==> src/rtl/branch_resolver.sv <==
// In-order branch resolution with misprediction recovery, consuming the alternate-PC backup FIFO.
// Optional BRANCH_RESOLVER_STATS_EN adds saturating resolved/mispredict counters.
module branch_resolver #(
    parameter int unsigned PC_W         = 11,
    parameter int unsigned DEPTH        = 8,
    parameter int unsigned FLUSH_CYCLES = 2
) (
    input  logic                         clk,
    input  logic                         rst_n,
    input  logic                         pred_valid,
    input  logic                         pred_taken,
    output logic                         pred_full,
    input  logic                         res_valid,
    input  logic                         res_taken,
    output logic                         res_ready,
    output logic                         fifo_pop,
    output logic                         fifo_clear,
    input  logic [PC_W-1:0]              fifo_P,
    output logic                         redirect_valid,
    output logic [PC_W-1:0]              redirect_pc,
    output logic                         flush,
    output logic [$clog2(DEPTH+1)-1:0]   outstanding,
`ifdef BRANCH_RESOLVER_STATS_EN
    output logic [15:0]                  stat_resolved,
    output logic [15:0]                  stat_mispredicts,
`endif
    output logic                         overflow,
    output logic                         underflow
);

    localparam int unsigned CNT_W = $clog2(DEPTH + 1);
    localparam int unsigned PTR_W = (DEPTH > 1) ? $clog2(DEPTH) : 1;
    localparam int unsigned FC_W  = (FLUSH_CYCLES > 1) ? $clog2(FLUSH_CYCLES) : 1;

    typedef enum logic [2:0] {
        IDLE     = 3'd0,
        POP      = 3'd1,
        CHECK    = 3'd2,
        REDIRECT = 3'd3,
        FLUSH    = 3'd4
    } state_t;

    state_t             state_q, state_d;
    logic [DEPTH-1:0]   dir_q, dir_d;
    logic [PTR_W-1:0]   wr_ptr_q, wr_ptr_d, rd_ptr_q, rd_ptr_d;
    logic [CNT_W-1:0]   cnt_d;
    logic               mispredict_q, mispredict_d;
    logic [FC_W-1:0]    fcnt_q, fcnt_d;
    logic [PC_W-1:0]    rpc_d;
    logic               ovf_d, unf_d;
    logic               pop_d, clr_d, rdv_d, flush_d;
    logic               push_acc, push_ok, pop_dec;

    function automatic logic [PTR_W-1:0] ptr_inc(input logic [PTR_W-1:0] p);
        return (p == PTR_W'(DEPTH - 1)) ? '0 : p + PTR_W'(1);
    endfunction

    assign pred_full = (outstanding == CNT_W'(DEPTH));
    assign res_ready = (state_q == IDLE);

    // Next-state, queue bookkeeping and registered-output decode
    always_comb begin
        state_d      = state_q;
        dir_d        = dir_q;
        wr_ptr_d     = wr_ptr_q;
        rd_ptr_d     = rd_ptr_q;
        cnt_d        = outstanding;
        mispredict_d = mispredict_q;
        fcnt_d       = fcnt_q;
        rpc_d        = redirect_pc;
        ovf_d        = overflow;
        unf_d        = underflow;

        push_acc = pred_valid && (state_q == IDLE || state_q == POP || state_q == CHECK);
        push_ok  = push_acc && !pred_full;
        pop_dec  = (state_q == POP);

        if (push_acc && pred_full) begin
            ovf_d = 1'b1;
        end
        if (push_ok) begin
            dir_d[wr_ptr_q] = pred_taken;
            wr_ptr_d        = ptr_inc(wr_ptr_q);
        end

        if (push_ok && !pop_dec) begin
            cnt_d = outstanding + CNT_W'(1);
        end else if (!push_ok && pop_dec) begin
            cnt_d = outstanding - CNT_W'(1);
        end

        case (state_q)
            IDLE: begin
                if (res_valid) begin
                    if (outstanding != '0) begin
                        state_d      = POP;
                        mispredict_d = (res_taken != dir_q[rd_ptr_q]);
                        rd_ptr_d     = ptr_inc(rd_ptr_q);
                    end else begin
                        unf_d = 1'b1;
                    end
                end
            end
            POP: state_d = CHECK;
            CHECK: begin
                if (mispredict_q) begin
                    state_d = REDIRECT;
                    rpc_d   = fifo_P;
                end else begin
                    state_d = IDLE;
                end
            end
            REDIRECT: begin
                state_d  = FLUSH;
                cnt_d    = '0;
                wr_ptr_d = '0;
                rd_ptr_d = '0;
                fcnt_d   = FC_W'(FLUSH_CYCLES - 1);
            end
            FLUSH: begin
                if (fcnt_q == '0) begin
                    state_d = IDLE;
                end else begin
                    fcnt_d = fcnt_q - FC_W'(1);
                end
            end
            default: state_d = IDLE;
        endcase

        pop_d   = (state_d == POP);
        clr_d   = (state_d == REDIRECT);
        rdv_d   = (state_d == REDIRECT);
        flush_d = (state_d == FLUSH);
    end

    always_ff @(posedge clk or negedge rst_n) begin
        if (!rst_n) begin
            state_q        <= IDLE;
            dir_q          <= '0;
            wr_ptr_q       <= '0;
            rd_ptr_q       <= '0;
            outstanding    <= '0;
            mispredict_q   <= 1'b0;
            fcnt_q         <= '0;
            redirect_pc    <= '0;
            overflow       <= 1'b0;
            underflow      <= 1'b0;
            fifo_pop       <= 1'b0;
            fifo_clear     <= 1'b0;
            redirect_valid <= 1'b0;
            flush          <= 1'b0;
        end else begin
            state_q        <= state_d;
            dir_q          <= dir_d;
            wr_ptr_q       <= wr_ptr_d;
            rd_ptr_q       <= rd_ptr_d;
            outstanding    <= cnt_d;
            mispredict_q   <= mispredict_d;
            fcnt_q         <= fcnt_d;
            redirect_pc    <= rpc_d;
            overflow       <= ovf_d;
            underflow      <= unf_d;
            fifo_pop       <= pop_d;
            fifo_clear     <= clr_d;
            redirect_valid <= rdv_d;
            flush          <= flush_d;
        end
    end

`ifdef BRANCH_RESOLVER_STATS_EN
    // Saturating event counters: one resolve per CHECK, one mispredict per REDIRECT
    always_ff @(posedge clk or negedge rst_n) begin
        if (!rst_n) begin
            stat_resolved    <= '0;
            stat_mispredicts <= '0;
        end else begin
            if (state_q == CHECK && stat_resolved != 16'hFFFF) begin
                stat_resolved <= stat_resolved + 16'd1;
            end
            if (state_q == REDIRECT && stat_mispredicts != 16'hFFFF) begin
                stat_mispredicts <= stat_mispredicts + 16'd1;
            end
        end
    end
`endif

endmodule

==> config.mk <==
export PLATFORM = ihp-sg13g2
export DESIGN_NAME = branch_resolver
export DESIGN_NICKNAME = d
export VERILOG_FILES = /design/src/rtl/branch_resolver.sv
export SDC_FILE = /design/constraint.sdc
export NUM_CORES = 1
export LEC_CHECK = 0
export BUFFER_PORTS_ARGS = -buffer_cell sg13g2_buf_2
export CAP_MARGIN = 10
export CORE_MARGIN = 20
export CORE_UTILIZATION = 52
export DETAILED_ROUTE_END_ITERATION = 10
export PLACE_DENSITY_LB_ADDON = 0.15
export SETUP_SLACK_MARGIN = 0.05
export SYNTH_ARGS = -nofsm -noshare
export SYNTH_HDL_FRONTEND = slang
export SYNTH_SLANG_ARGS = --single-unit
export TNS_END_PERCENT = 10
==> constraint.sdc <==
create_clock -name clk -period 1.2 [get_ports clk]
set_input_delay 0.24 -clock clk [delete_from_list [all_inputs] [get_ports clk]]
set_output_delay 0.24 -clock clk [all_outputs]
set_load 0.02 [all_outputs]
==> ihp-sg13g2_excerpts/config.mk <==
# Excerpt of ihp-sg13g2/config.mk
# The design's config.mk overrides what is set with ?=.
export DONT_USE_CELLS += \
sg13g2_lgcp_1 \
sg13g2_sighold \
sg13g2_slgcp_1 \
sg13g2_dfrbp_2
export IO_PLACER_V ?= Metal2
export IO_PLACER_H ?= Metal3
export CORE_MARGIN ?= 17.5
export PLACE_DENSITY ?= 0.65
export MIN_ROUTING_LAYER    ?= Metal2
export MAX_ROUTING_LAYER    ?= Metal5
==> ihp-sg13g2_excerpts/tech.lef <==
# Excerpt of ihp-sg13g2/lef/sg13g2_tech.lef
LAYER Metal2
  TYPE ROUTING ;
  DIRECTION VERTICAL ;
  PITCH 0.48 ;
  WIDTH 0.20 ;
END Metal2
LAYER Metal3
  TYPE ROUTING ;
  DIRECTION HORIZONTAL ;
  PITCH 0.42 ;
  WIDTH 0.20 ;
END Metal3
LAYER Metal4
  TYPE ROUTING ;
  DIRECTION VERTICAL ;
  PITCH 0.48 ;
  WIDTH 0.20 ;
END Metal4
LAYER Metal5
  TYPE ROUTING ;
  DIRECTION HORIZONTAL ;
  PITCH 0.42 ;
  WIDTH 0.20 ;
END Metal5
# Excerpt of ihp-sg13g2/lef/sg13g2_stdcell.lef
SITE CoreSite
  CLASS CORE ;
  SIZE 0.48 BY 3.78 ;
END CoreSite
==> ihp-sg13g2_excerpts/setRC.tcl <==
# Excerpt of ihp-sg13g2/setRC.tcl
# Resistance in kohm and capacitance in pF, per um of wire. Final timing uses extracted values instead.
set_layer_rc -layer Metal2 -resistance 2.53519E-03 -capacitance 1.69121E-04
set_layer_rc -layer Metal3 -resistance 1.54329E-03 -capacitance 1.82832E-04
set_layer_rc -layer Metal4 -resistance 6.31424E-04 -capacitance 1.66454E-04
set_layer_rc -layer Metal5 -resistance 6.84051E-04 -capacitance 8.57431E-05
set_wire_rc -signal -resistance 2.07259E-03 -capacitance 1.73072E-04
set_wire_rc -clock -resistance 2.48603E-03 -capacitance 1.44812E-04
==> ihp-sg13g2_excerpts/cells.lib <==
/* Parts of the Liberty data used for synthesis and timing (excerpt, values as in the source).
   Cells: for some kinds of gate, the type with the most total area after synthesis of the first
   run. Some cells of the worst setup path after synthesis of the first run are included. Delay
   tables are given for some arcs of that path. Of an arc's conditions, only those that set its
   delay on the path are kept. Further tables are examples, with their first few index points only.
   Everything else is left out. */
/* ihp-sg13g2/lib/sg13g2_stdcell_typ_1p20V_25C.lib */
library (sg13g2_stdcell_typ_1p20V_25C) {
  delay_model : table_lookup;
  capacitive_load_unit (1,pf);
  leakage_power_unit : "1pW";
  time_unit : "1ns";
  voltage_unit : "1V";
  input_threshold_pct_fall : 50;
  input_threshold_pct_rise : 50;
  nom_temperature : 25;
  nom_voltage : 1.2;
  output_threshold_pct_fall : 50;
  output_threshold_pct_rise : 50;
  slew_lower_threshold_pct_fall : 20;
  slew_lower_threshold_pct_rise : 20;
  slew_upper_threshold_pct_fall : 80;
  slew_upper_threshold_pct_rise : 80;
  operating_conditions (sg13g2_stdcell_typ_1p20V_25C) {
    process : 1;
    temperature : 25;
    voltage : 1.2;
  }
  power_lut_template (POWER_7x7ds1) {
    variable_1 : input_transition_time;
    variable_2 : total_output_net_capacitance;
  }
  lu_table_template (TIMING_DELAY_7x7ds1) {
    variable_1 : input_net_transition;
    variable_2 : total_output_net_capacitance;
  }
  power_lut_template (passive_POWER_7x1ds1) {
    variable_1 : input_transition_time;
  }
  cell (sg13g2_a21oi_1) {
    area : 9.072;
    cell_leakage_power : 114.477;
    pin (Y) {
      direction : "output";
      function : "!((A1*A2)+B1)";
    }
    pin (A1) {
      direction : "input";
      capacitance : 0.00301392;
    }
    pin (A2) {
      direction : "input";
      capacitance : 0.00304949;
    }
    pin (B1) {
      direction : "input";
      capacitance : 0.00287829;
    }
  }
  cell (sg13g2_a21oi_2) {
    area : 14.5152;
    pin (Y) {
      direction : "output";
      function : "!((A1*A2)+B1)";
      timing () {
        related_pin : "A2";
        timing_sense : negative_unate;
        timing_type : combinational;
        cell_fall (TIMING_DELAY_7x7ds1) {
          index_1 ("0.0186, 0.0966, 0.174, 0.3294, 0.6408, 1.263, 2.5074");
          index_2 ("0.001, 0.0468, 0.078, 0.1296, 0.216, 0.36, 0.6");
          values ( \
            "0.0407251, 0.137925, 0.202065, 0.307787, 0.48467, 0.778815, 1.269", \
            "0.0687005, 0.175312, 0.239961, 0.345859, 0.522582, 0.817359, 1.30722", \
            "0.0866366, 0.20758, 0.274904, 0.381935, 0.558917, 0.853367, 1.34405", \
            "0.11129, 0.26087, 0.336004, 0.449969, 0.630277, 0.925324, 1.41572", \
            "0.144108, 0.344108, 0.436008, 0.566609, 0.763178, 1.06845, 1.56157", \
            "0.187736, 0.467709, 0.587161, 0.751876, 0.984449, 1.32542, 1.84446", \
            "0.247789, 0.635837, 0.80511, 1.02643, 1.32488, 1.7403, 2.3329" \
          );
        }
      }
    }
    pin (A1) {
      direction : "input";
      capacitance : 0.00581304;
    }
    pin (A2) {
      direction : "input";
      capacitance : 0.00608028;
    }
    pin (B1) {
      direction : "input";
      capacitance : 0.00564011;
    }
  }
  cell (sg13g2_dfrbpq_1) {
    area : 48.9888;
    cell_leakage_power : 510.516;
    pin (Q) {
      direction : "output";
      function : "IQ";
      timing () {
        related_pin : "CLK";
        timing_sense : non_unate;
        timing_type : rising_edge;
        cell_fall (TIMING_DELAY_7x7ds1) {
          index_1 ("0.0186, 0.0966, 0.174, 0.3294, 0.6408, 1.263, 2.5074");
          index_2 ("0.001, 0.0234, 0.039, 0.0648, 0.108, 0.18, 0.3");
          values ( \
            "0.154285, 0.209118, 0.243731, 0.300859, 0.396453, 0.555453, 0.820278", \
            "0.191894, 0.246853, 0.281603, 0.338701, 0.434144, 0.593605, 0.857955", \
            "0.217177, 0.272107, 0.306819, 0.363899, 0.459339, 0.618299, 0.883161", \
            "0.253708, 0.308658, 0.343414, 0.400468, 0.495945, 0.654813, 0.919667", \
            "0.304544, 0.359502, 0.394272, 0.451322, 0.546755, 0.705678, 0.97054", \
            "0.373717, 0.428682, 0.463415, 0.520528, 0.615938, 0.774976, 1.03977", \
            "0.460282, 0.51517, 0.549932, 0.607023, 0.702482, 0.861511, 1.12629" \
          );
        }
      }
    }
    pin (CLK) {
      direction : "input";
      capacitance : 0.00276968;
      internal_power () {
        rise_power (passive_POWER_7x1ds1) {
          index_1 ("0.0186, 0.0966, 0.174");
          values ( \
            "0.0110468, 0.0106605, 0.0106869" \
          );
        }
      }
    }
    pin (D) {
      direction : "input";
      capacitance : 0.00141962;
    }
    pin (RESET_B) {
      direction : "input";
      capacitance : 0.00508666;
    }
    ff (IQ,IQN) {
      clear : "RESET_B'";
      clocked_on : "CLK";
      next_state : "D";
    }
  }
  cell (sg13g2_mux2_1) {
    area : 18.144;
    cell_leakage_power : 246.339;
    pin (X) {
      direction : "output";
      function : "(!S*A0)+(S*A1)";
      timing () {
        related_pin : "S";
        timing_sense : negative_unate;
        timing_type : combinational;
        when : "(A0 * !A1)";
        cell_fall (TIMING_DELAY_7x7ds1) {
          index_1 ("0.0186, 0.0966, 0.174, 0.3294, 0.6408, 1.263, 2.5074");
          index_2 ("0.001, 0.0234, 0.039, 0.0648, 0.108, 0.18, 0.3");
          values ( \
            "0.138607, 0.204684, 0.240811, 0.299048, 0.395457, 0.555442, 0.821987", \
            "0.171992, 0.237997, 0.274246, 0.332492, 0.428918, 0.58914, 0.855724", \
            "0.193266, 0.259153, 0.295551, 0.353757, 0.450214, 0.610351, 0.876965", \
            "0.223782, 0.289763, 0.326061, 0.384371, 0.480781, 0.640974, 0.90745", \
            "0.268417, 0.334422, 0.370815, 0.429111, 0.525507, 0.685743, 0.952196", \
            "0.330238, 0.396961, 0.433315, 0.491585, 0.588106, 0.748273, 1.01484", \
            "0.412935, 0.481315, 0.517845, 0.576458, 0.672935, 0.833431, 1.0999" \
          );
        }
      }
      internal_power () {
        related_pin : "S";
        rise_power (POWER_7x7ds1) {
          index_1 ("0.0186, 0.0966");
          index_2 ("0.001, 0.0234, 0.039");
          values ( \
            "0.00907677, 0.00945737, 0.00948487", \
            "0.00898543, 0.00934673, 0.00940513" \
          );
        }
      }
    }
    pin (A0) {
      direction : "input";
      capacitance : 0.00278055;
    }
    pin (A1) {
      direction : "input";
      capacitance : 0.00288461;
    }
    pin (S) {
      direction : "input";
      capacitance : 0.00505031;
    }
  }
}
* Use of the excerpt's cells after synthesis of the first run
Instances and area:
- dfrbpq_1 | count 38, area of all instances 1861.6 µm²
- mux2_1 | count 23, area of all instances 417.3 µm²
- a21oi_1 | count 9, area of all instances 81.6 µm²
- a21oi_2 | count 1, area of all instances 14.5 µm²
- types not in the excerpt (29) | count 92, area of all instances 977.9 µm²
- all cells | count 163, area of all instances 3353.0 µm²

* Cell delays on the worst setup path before layout of the first run
OpenSTA, ideal clock, no wires.
Start of the path: path type register to register, launch clock arrival 0.0000 ns
Arcs:
- dfrbpq_1 | arc CLK->Q, edge in and out rise->fall, input transition 0.0000 ns, output load 0.0284 pF, cell delay 0.2112 ns
- buf_8 | arc A->X, edge in and out fall->fall, input transition 0.0936 ns, output load 0.0285 pF, cell delay 0.1086 ns
- nor3_2 | arc A->Y, edge in and out fall->rise, input transition 0.0286 ns, output load 0.0152 pF, cell delay 0.1364 ns
- a21oi_2 | arc A2->Y, edge in and out rise->fall, input transition 0.1446 ns, output load 0.0150 pF, cell delay 0.1151 ns
- mux2_1 | arc S->X, edge in and out fall->rise, input transition 0.0919 ns, output load 0.0086 pF, cell delay 0.1705 ns
- mux2_1 | arc S->X, edge in and out rise->fall, input transition 0.0528 ns, output load 0.0025 pF, cell delay 0.1576 ns
- or2_1 | arc A->X, edge in and out fall->fall, input transition 0.0374 ns, output load 0.0014 pF, cell delay 0.1011 ns
At the end point: data arrival time 1.0005 ns, required time 1.0807 ns, path slack 0.0802 ns

==> flow_summary.yaml, run 1 <==
yosys:
  synth_area_um2: 3350
  synth.largest_area_cell: "dfrbpq_1"
  ys_top_cells_by_area: "dfrbpq_1 (56%), mux2_1 (12%), a21oi_1 (2.4%)"
  synth_comb_area_leader: "multiplexers"
  synth_compound_area_frac: 0.0687
  yosysSeqAreaShare: 0.555
  synth_mux_area_frac: 0.159
  synthXorXnorAreaFrac: 0.0260
  yosys_warnings: 1
  postSynthCellCount: 163
  synth.most_common_cell: "dfrbpq_1"
  ys_ff_latch: 38
  synthSimpleGateAreaFrac: 0.153
  synth.net_count: 180
  ys.flop_type: "dfrbpq_1"
  synth_top_area_frac: 0.555
  yosysUniqueCellTypes: 33
  synthTopCellsByCount: "dfrbpq_1 (38), mux2_1 (23), nor2_1 (10)"
  avgSynthCellArea_um2: 20.6
min_path:
  whs_endpoint: "redirect_pc[5]"
  min-delay-start: "fifo_P[5]"
  whs_path_depth: 2
  hold_path_class: "input port to flop"
floorplanning:
  initial_core_util: 0.557
  die_area_um2: 14500
  num_io_pins: 40
  num_rows: 20
  die_w_um: 120
  taps: 0
  die_h_um: 120
  core_area_um2: 6020
sta:
  setup_viol: 0
  drv_fanout: 0
  tns_ps: 0
  rsz0062_at_grt: "yes"
  finalCritPeriodShare: 0.945
  finClkSkew_ps: 3.07
  tightest_slew_ps: 269
  setup_slack_ps: 66.3
  relSlewSlack: 0.893
  finalMaxSlewViolations: 0
  fmax_mhz: 882
  hold_viol_final: 0
  final.min_clock_period_ps: 1130
grt:
  grt_overflow: 0
  grt_pass1_wl_um: 9090
  grt_max_degree: 9
  grt_pass1_vias: 1463
  antenna_found_initial: 0
  track_usage: 0.0583
critical_path:
  worstSetupPathType: "flop to output port"
  reg2regPathDepth: 4
  crit_required_ps: 960
  r2r-start: "state_q[1]"
  critPathLaunchType: "flop"
  critical_path.reg2reg.endpoint: "mispredict_q"
  r2r_slack_ps: 100
  crit_path_end_kind: "output port"
  critPathMaxFanout: 8
  cp.arrival_ps: 890
placed_design:
  gp_congestion: 0.482
  placed_cells: 218
  port_buffers: 39
  hpwl_um: 4650
  post-place-ws_ps: 97.4
cells_and_area:
  multi_input_area_um2: 1360
  stdcell_count: 231
  regArea_um2: 1860
  antenna_cells: 0
  n_fill_cell: 292
  drive_gt1_frac: 0.260
  nNetsFinal: 248
  synthToLayoutAreaGrowth_pct: 17.7
route:
  highest-signal-layer: "Metal4"
  drc: 0
  num_vias: 1432
  drt_iter0_drc: 64
  wl_metal2_um: 2970
  vias_per_cell: 6.20
  drt_pass1_iterations: 4
  wl_metal4_um: 139
  wl_per_cell_um: 25.3
  wl_um: 5840
  ant_nets: 0
  wl_metal3_um: 2740
clocking:
  clock_latency_ps: 220
  hold_buffers: 0
  htreeDepth: 3
  cts_buffers: 9
  cts_root_buf: "buf_4"
  path_clk_slew_ps: 40
  cts.sinks: 38
  cts_tree: "built"
  clk_path_buf_depth: 2
  cts_resized: 0
power_and_ir_drop:
  internal_power_mw: 3.76
  vdd_drop_max_mv: 10.1
  pwr-share-seq: 0.542
  clkPwrFrac: 0.106
  power.switching_mw: 1.45
  powerDensity_nw_per_um2: 1320
  p_comb_frac: 0.352
  total_power_mw: 5.21
  p_sw_frac: 0.279
  leakagePower_nw: 154
outcome:
  status: "finished clean"
job:
  drv_cap: 0
-- state kept, by name, summed over array words and instances, names as in the netlist --
register and cells:
fifo_pop 1, redirect_pc 11, redirect_valid 1, fcnt_q 1, state_q 2, flush 1, rd_ptr_q 3, wr_ptr_q 3
mispredict_q 1, underflow 1, overflow 1, dir_q 8, outstanding 4
-- cell families after synthesis --
| kind of cell | Yosys count |
|---|---|
| AO/OA/AOI/OAI | 23 |
| XOR/XNOR | 6 |
| AND/OR/NAND/NOR | 54 |
| flip-flops | 38 |
| multiplexers | 27 |
| buffers and inverters | 15 |
-- layout by cell type (no fill, tap or decap) --
master / n
and4_2: 1
and2_1: 3
nor2b_2: 1
nand2b_1: 3
nor3_1: 2
nand2b_2: 1
nor2_2: 1
nor2_1: 10
buf_2: 41
a21o_1: 1
buf_4: 9
xor2_1: 4
a22oi_1: 1
nand3b_1: 2
mux4_1: 2
a221oi_1: 2
a21oi_2: 1
mux2_1: 23
xnor2_1: 2
a21oi_1: 9
nor4_2: 1
nand2_1: 8
nand3_1: 8
or3_2: 1
buf_1: 22
nor3_2: 1
dfrbpq_1: 38
nor2b_1: 3
or2_1: 6
inv_1: 11
nor4_1: 2
mux2_2: 2
o21ai_1: 9
-- layout make-up --
type,count,area share
repair buffers,63,0.135
clock inverters,2,0.00276
multi-input cells,110,0.345
clock buffers,9,0.0331
flip-flops and latches,38,0.472
inverters,9,0.0124
-- repair_timing --
action | in CTS | in global routing
endpoints found under the hold margin | 0 | 0
setup buffers | 0 | 2
endpoints found under the setup margin | 0 | 15
-- worst max-delay path, stage by stage (launching register included) --
cell and delay, ps:
dfrbpq_1 250, or2_1 180, nor2_1 110, buf_2 130
-- metrics by stage --
step           hold slack, ps   util  area (um^2)
2_1_floorplan             272      -         3350
6_report                  209  0.655         3950
5_1_grt                   187  0.655         3950
3_5_place_dp              282  0.629         3790
3_3_place_gp              272  0.629         3790
4_1_cts                   197  0.653         3930
-- how the worst max path moves through the flow --
stage	start	endpoint	slack, ps	depth (start not counted)
finish	state_q[1]	res_ready	70	3
global placement	outstanding[0]	outstanding[2]	130	5
detailed placement	state_q[1]	redirect_pc[9]	100	4
CTS	state_q[1]	res_ready	60	3
global route	outstanding[3]	pred_full	20	3
floorplan	outstanding[0]	outstanding[2]	80	6
-- routing by layer --
layer,vias to the layer above,track usage
Metal1,733,-
Metal2,657,0.147
Metal3,42,0.0934
Metal4,0,0
Metal5,-,0
-- power groups by stage --
stage,Sequential [mW],Clock (mW),Combinational (mW)
after CTS,2.83,0.575,1.84
after floorplan,2.99,0,1.11
after detailed placement,2.85,0,1.83
after global placement,2.83,0,1.78
after global routing,2.87,0.618,2.00
final,2.82,0.555,1.83
No activity file was read; power rests on OpenSTA's default activity.
==> inputs of run 2 (changes only) <==
--- a/config.mk
+++ b/config.mk
@@ -5,10 +5,11 @@
 export SDC_FILE = /design/constraint.sdc
 export NUM_CORES = 1
 export LEC_CHECK = 0
+export ABC_AREA = 1
 export BUFFER_PORTS_ARGS = -buffer_cell sg13g2_buf_2
 export CAP_MARGIN = 10
 export CORE_MARGIN = 20
-export CORE_UTILIZATION = 52
+export CORE_UTILIZATION = 45
 export DETAILED_ROUTE_END_ITERATION = 10
 export PLACE_DENSITY_LB_ADDON = 0.15
 export SETUP_SLACK_MARGIN = 0.05
==> flow_summary.yaml, run 2 <==
sta:
  hold_viol_final: 0
  setup_slack_ps: 70.0
  setup_viol: 0
  finClkSkew_ps: 5.96
  hold_ws_ps: 206
  final.min_clock_period_ps: 1130
  rsz0062_at_grt: "yes"
  relSlewSlack: 0.912
  finalMaxSlewViolations: 0
  drv_fanout: 0
  fmax_mhz: 885
  finalCritPeriodShare: 0.942
  tightest_slew_ps: 220
floorplanning:
  taps: 0
  die_h_um: 125
  core_area_um2: 6740
  initial_core_util: 0.486
  num_rows: 21
  die_w_um: 125
  num_io_pins: 40
  die_area_um2: 15700
grt:
  track_usage: 0.0531
  grt_overflow: 0
  grt_max_degree: 9
  grt_util_metal2: 0.129
  grt_pass1_vias: 1492
  metal3_usage: 0.0884
  grt_pass1_wl_um: 9100
  grt.metal4_usage: 0
  antenna_found_initial: 0
  busiest_layer: "Metal2"
cells_and_area:
  reg_top3: "redirect_pc x11, dir_q x8, outstanding x4"
  antenna_cells: 0
  drive_gt1_frac: 0.296
  synthToLayoutAreaGrowth_pct: 23.9
  final_cell_mix: "buf_2 (42), dfrbpq_1 (33), nand2_1 (29), buf_1 (29), inv_1 (20)"
  nNetsFinal: 294
  utilization: 0.603
  layout_commonest_cell: "buf_2"
  largest_register_ffs: 11
  largest_register: "redirect_pc"
  stdcell_count: 277
yosys:
  ys_top_cells_by_area: "dfrbpq_1 (57%), nand2_1 (6.4%), mux2_1 (6.1%)"
  ys.flop_type: "dfrbpq_1"
  synth.most_common_cell: "dfrbpq_1"
  synthTopCellsByCount: "dfrbpq_1 (38), nand2_1 (29), inv_1 (19)"
  synth.net_count: 212
  yosysSeqAreaShare: 0.567
  synth_top_area_frac: 0.567
  postSynthCellCount: 195
  synth_area_um2: 3280
  yosysUniqueCellTypes: 22
  synth.largest_area_cell: "dfrbpq_1"
  yosys_warnings: 1
  ys_ff_latch: 38
  avgSynthCellArea_um2: 16.8
placed_design:
  placed_cells: 250
  gp_congestion: 0.503
  port_buffers: 39
  hpwl_um: 4550
  post-place-ws_ps: 24.6
clocking:
  cts_buffers: 9
  path_clk_slew_ps: 40
  hold_buffers: 0
  clk_path_buf_depth: 2
  cts.sinks: 38
  cts_root_buf: "buf_4"
  clock_latency_ps: 220
  cts_tree: "built"
  htreeDepth: 3
critical_path:
  cp_slowest_stage_delay_ps: 200
  critPathTopFamily: "simple AND/OR/NAND/NOR gates"
  critPathMaxFanout: 4
  cp_num_cells: 10
  crit_buf_inv: 2
  crit_path_end_kind: "flop"
  critPathLaunchType: "flop"
  worstSetupPathType: "flop to flop"
  slowest_stage: "dfrbpq_2"
  crit_chain: "nand2_2 > inv_2 > nor2_2 > nand2_2 > nor2_2 > nor2_2 > buf_1 > o21ai_1 > nand3_1 > o21ai_1"
  crit_required_ps: 1290
  cp.arrival_ps: 1220
  cp_common_cell: "nor2_2"
  reg2regPathDepth: 10
route:
  drt_pass1_iterations: 6
  drc: 0
  wl_per_cell_um: 21.3
  drt_iter0_drc: 48
  vias_per_cell: 5.51
  ant_nets: 0
  wl_um: 5900
  num_vias: 1527
outcome:
  status: "finished clean"
min_path:
  hold_path_class: "input port to flop"
  whs_path_depth: 2
power_and_ir_drop:
  vdd_drop_max_mv: 8.31
  powerDensity_nw_per_um2: 1330
  leakagePower_nw: 190
job:
  drv_cap: 0
==> run 2: layout make-up <==
cell class	count	area, um^2
clock buffer	9	131
clock inverter	2	10.9
fill	363	2680
inverter	24	145
multi-input combinational	131	1270
sequential	38	1870
timing repair buffer	73	639
==> run 2: worst paths after layout <==
| check | endpoint | startpoint | slack [ps] |
|---|---|---|---|
| setup / recovery | outstanding[1] | state_q[1] | 70 |
| hold / removal | redirect_pc[6] | fifo_P[6] | 210 |
| setup reg to reg | outstanding[1] | state_q[1] | 70 |
| hold reg to reg | underflow | underflow | 280 |
| max in group asynchronous | redirect_pc[3] | rst_n | 610 |
| min in group asynchronous | dir_q[1] | rst_n | 230 |
==> run 2: cell families after synthesis <==
logic type      after synthesis  share of synthesized area
compound gates               29                     0.0841
simple gates                 89                      0.230
buf+inv                      26                     0.0487
xor+xnor                      2                    0.00885
mux                          11                     0.0608
flops                        38                      0.567
==> run 2: layer usage <==
metal / share of wire / wire length, um
Metal4: 0.015 / 90
Metal3: 0.47 / 2750
Metal5: 0.0020 / 12
Metal2: 0.52 / 3050
==> run 2: repair_timing <==
item | CTS | global route
setup endpoints to repair | 3 | 24
resized for setup | 0 | 7
pin swaps | 0 | 7
setup buffers | 0 | 16
==> run 2: per-stage QoR <==
| step | setup TNS, ps | power [mW] | area (um^2) |
|---|---|---|---|
| floorplan | 0 | 4.07 | 3290 |
| global placement | 0 | 4.70 | 3790 |
| detailed placement | 0 | 4.76 | 3790 |
| CTS | 0 | 5.32 | 3930 |
| global route | -18.8 | 5.74 | 4070 |
| finish | 0 | 5.41 | 4070 |
==> run 2: where the power goes <==
part	internal (mW)	switching [mW]	total, mW
clock	0.279	0.277	0.557
sequential	2.57	0.262	2.83
combinational	0.891	1.13	2.02
==> inputs of run 3 (changes only) <==
--- a/config.mk
+++ b/config.mk
@@ -5,13 +5,14 @@
 export SDC_FILE = /design/constraint.sdc
 export NUM_CORES = 1
 export LEC_CHECK = 0
-export ABC_AREA = 1
+export ABC_AREA = 0
 export BUFFER_PORTS_ARGS = -buffer_cell sg13g2_buf_2
 export CAP_MARGIN = 10
 export CORE_MARGIN = 20
 export CORE_UTILIZATION = 45
 export DETAILED_ROUTE_END_ITERATION = 10
 export PLACE_DENSITY_LB_ADDON = 0.15
+export REMOVE_ABC_BUFFERS = 1
 export SETUP_SLACK_MARGIN = 0.05
 export SYNTH_ARGS = -nofsm -noshare
 export SYNTH_HDL_FRONTEND = slang
==> constraint.sdc (replaced) <==
create_clock -name clk -period 1.08 [get_ports clk]
set_input_delay 0.216 -clock clk [delete_from_list [all_inputs] [get_ports clk]]
set_output_delay 0.216 -clock clk [all_outputs]
set_load 0.02 [all_outputs]
==> flow_summary.yaml, run 3 (synthesis results as in run 1) <==
floorplanning:
  num_rows: 22
  taps: 0
  core_area_um2: 7150
  die_h_um: 126
  num_io_pins: 40
  die_area_um2: 16000
  die_w_um: 126
  initial_core_util: 0.469
clocking:
  htreeDepth: 3
  path_clk_slew_ps: 40
  cts_buffers: 9
  clk_path_buf_depth: 2
  cts.sinks: 38
  cts_root_buf: "buf_4"
  clock_latency_ps: 220
  cts_tree: "built"
  hold_buffers: 0
power_and_ir_drop:
  pwr-share-seq: 0.533
  p_sw_frac: 0.278
  powerDensity_nw_per_um2: 1450
  power.switching_mw: 1.65
  p_comb_frac: 0.361
  leakagePower_nw: 216
  internal_power_mw: 4.27
  clkPwrFrac: 0.106
  vdd_drop_max_mv: 10.4
sta:
  rsz0062_at_grt: "yes"
  final.min_clock_period_ps: 1060
  hold_viol_final: 0
  finalCritPeriodShare: 0.979
  tightest_slew_ps: 305
  setup_viol: 0
  finClkSkew_ps: 6.58
  fmax_mhz: 945
  finalMaxSlewViolations: 0
  drv_fanout: 0
  relSlewSlack: 0.878
critical_path:
  slowest_stage: "dfrbpq_2"
  cp.arrival_ps: 1170
  critPathLaunchType: "flop"
  crit_chain: "nor3_2 > a221oi_1 > buf_2 > nor2b_2 > nand3_1 > mux2_1"
  worstSetupPathType: "flop to flop"
  r2r_slack_ps: 20
  reg2regPathDepth: 6
  crit_required_ps: 1190
  critPathMaxFanout: 4
  crit_path_end_kind: "flop"
  cp_slowest_stage_delay_ps: 200
outcome:
  status: "finished clean"
placed_design:
  gp_congestion: 0.505
  placed_cells: 224
  port_buffers: 39
  hpwl_um: 4640
cells_and_area:
  synthToLayoutAreaGrowth_pct: 21.8
  drive_gt1_frac: 0.307
  layout_commonest_cell: "buf_2"
  stdcell_count: 241
  n_fill_cell: 389
  reg_top3: "redirect_pc x11, dir_q x8, outstanding x4"
  largest_register_ffs: 11
  largest_register: "redirect_pc"
  final_cell_mix: "buf_2 (42), dfrbpq_1 (33), buf_1 (28)"
  antenna_cells: 0
  utilization: 0.572
  nNetsFinal: 258
route:
  wl_metal2_um: 3250
  wl_um: 5900
  wl_metal4_um: 92
  ant_nets: 0
  vias_per_cell: 5.72
  wl_metal3_um: 2560
  drc: 0
  drt_iter0_drc: 78
  drt_pass1_iterations: 4
  num_vias: 1379
  wl_per_cell_um: 24.5
grt:
  antenna_found_initial: 0
  grt_max_degree: 9
  track_usage: 0.0546
  grt_pass1_vias: 1457
  grt_overflow: 0
  grt_pass1_wl_um: 9370
job:
  drv_cap: 0
min_path:
  whs_path_depth: 3
  hold_path_class: "input port to flop"
[run 3: cell count changes in the layout (fill, tap and decap cells not counted), sizes merged, moves of 8 or more]
cell	before	now
o21ai	18	9
inv	26	11
nor2	25	11
nand2	34	8
mux2	11	25
nor3	11	3
[run 3: stage by stage]
step                hold slack, ps  power (mW)  setup slack, ps  instance area [um^2]  TNS (ps)
floorplan                      272        4.45            -81.3                  3270      -403
global placement               271        5.19             32.4                  3850         0
detailed placement             282        5.24            -34.0                  3850     -71.5
CTS                            170        5.91             23.7                  4040         0
global route                   158        6.24            -42.4                  4080      -156
finish                         178        5.92             22.2                  4080         0
[run 3: final cells by class]
class | count | area [um^2] | area share
repair buffers | 73 | 646 | 0.158
clock inverters | 2 | 10.9 | 0.00267
clock buffers | 9 | 131 | 0.0320
inverters | 9 | 49.0 | 0.0120
multi-input cells | 110 | 1380 | 0.337
flip-flops and latches | 38 | 1870 | 0.458
[run 3: repair_timing]
action                                  in CTS  in global routing
endpoints found under the hold margin        0                  0
gates resized for setup                      5                  9
setup buffers                                3                  3
pin swaps                                    4                  8
endpoints found under the setup margin      14                 30
[run 3: worst paths after layout]
kind                                  end           start
setup / recovery                 dir_q[6]  outstanding[2]
hold / removal                  underflow       res_valid
setup reg to reg                 dir_q[6]  outstanding[2]
hold reg to reg                  overflow        overflow
max in group asynchronous  redirect_pc[1]           rst_n
min in group asynchronous     wr_ptr_q[0]           rst_n
[run 3: metal layers]
metal	track usage	part of all wire	up-vias
Metal1	-	-	753
Metal3	0.0804	0.43	21
Metal2	0.147	0.55	605
Metal5	0	0	-
Metal4	0	0.016	0
[run 3: critical path: cells and delay by family, from the launching register on]
family	cells	cell delay, ps
and+or+nand+nor	3	300
muxes	1	150
buffers and inverters	1	120
DFF	1	200
AOI/OAI and AO/OA	1	160
[run 3: power by group through the flow]
stage | registers [mW] | logic [mW] | clock network [mW]
after floorplan | 3.39 | 1.07 | 0
after global placement | 3.15 | 2.04 | 0
after detailed placement | 3.17 | 2.07 | 0
after CTS | 3.16 | 2.11 | 0.646
after global routing | 3.21 | 2.33 | 0.698
final | 3.16 | 2.14 | 0.627
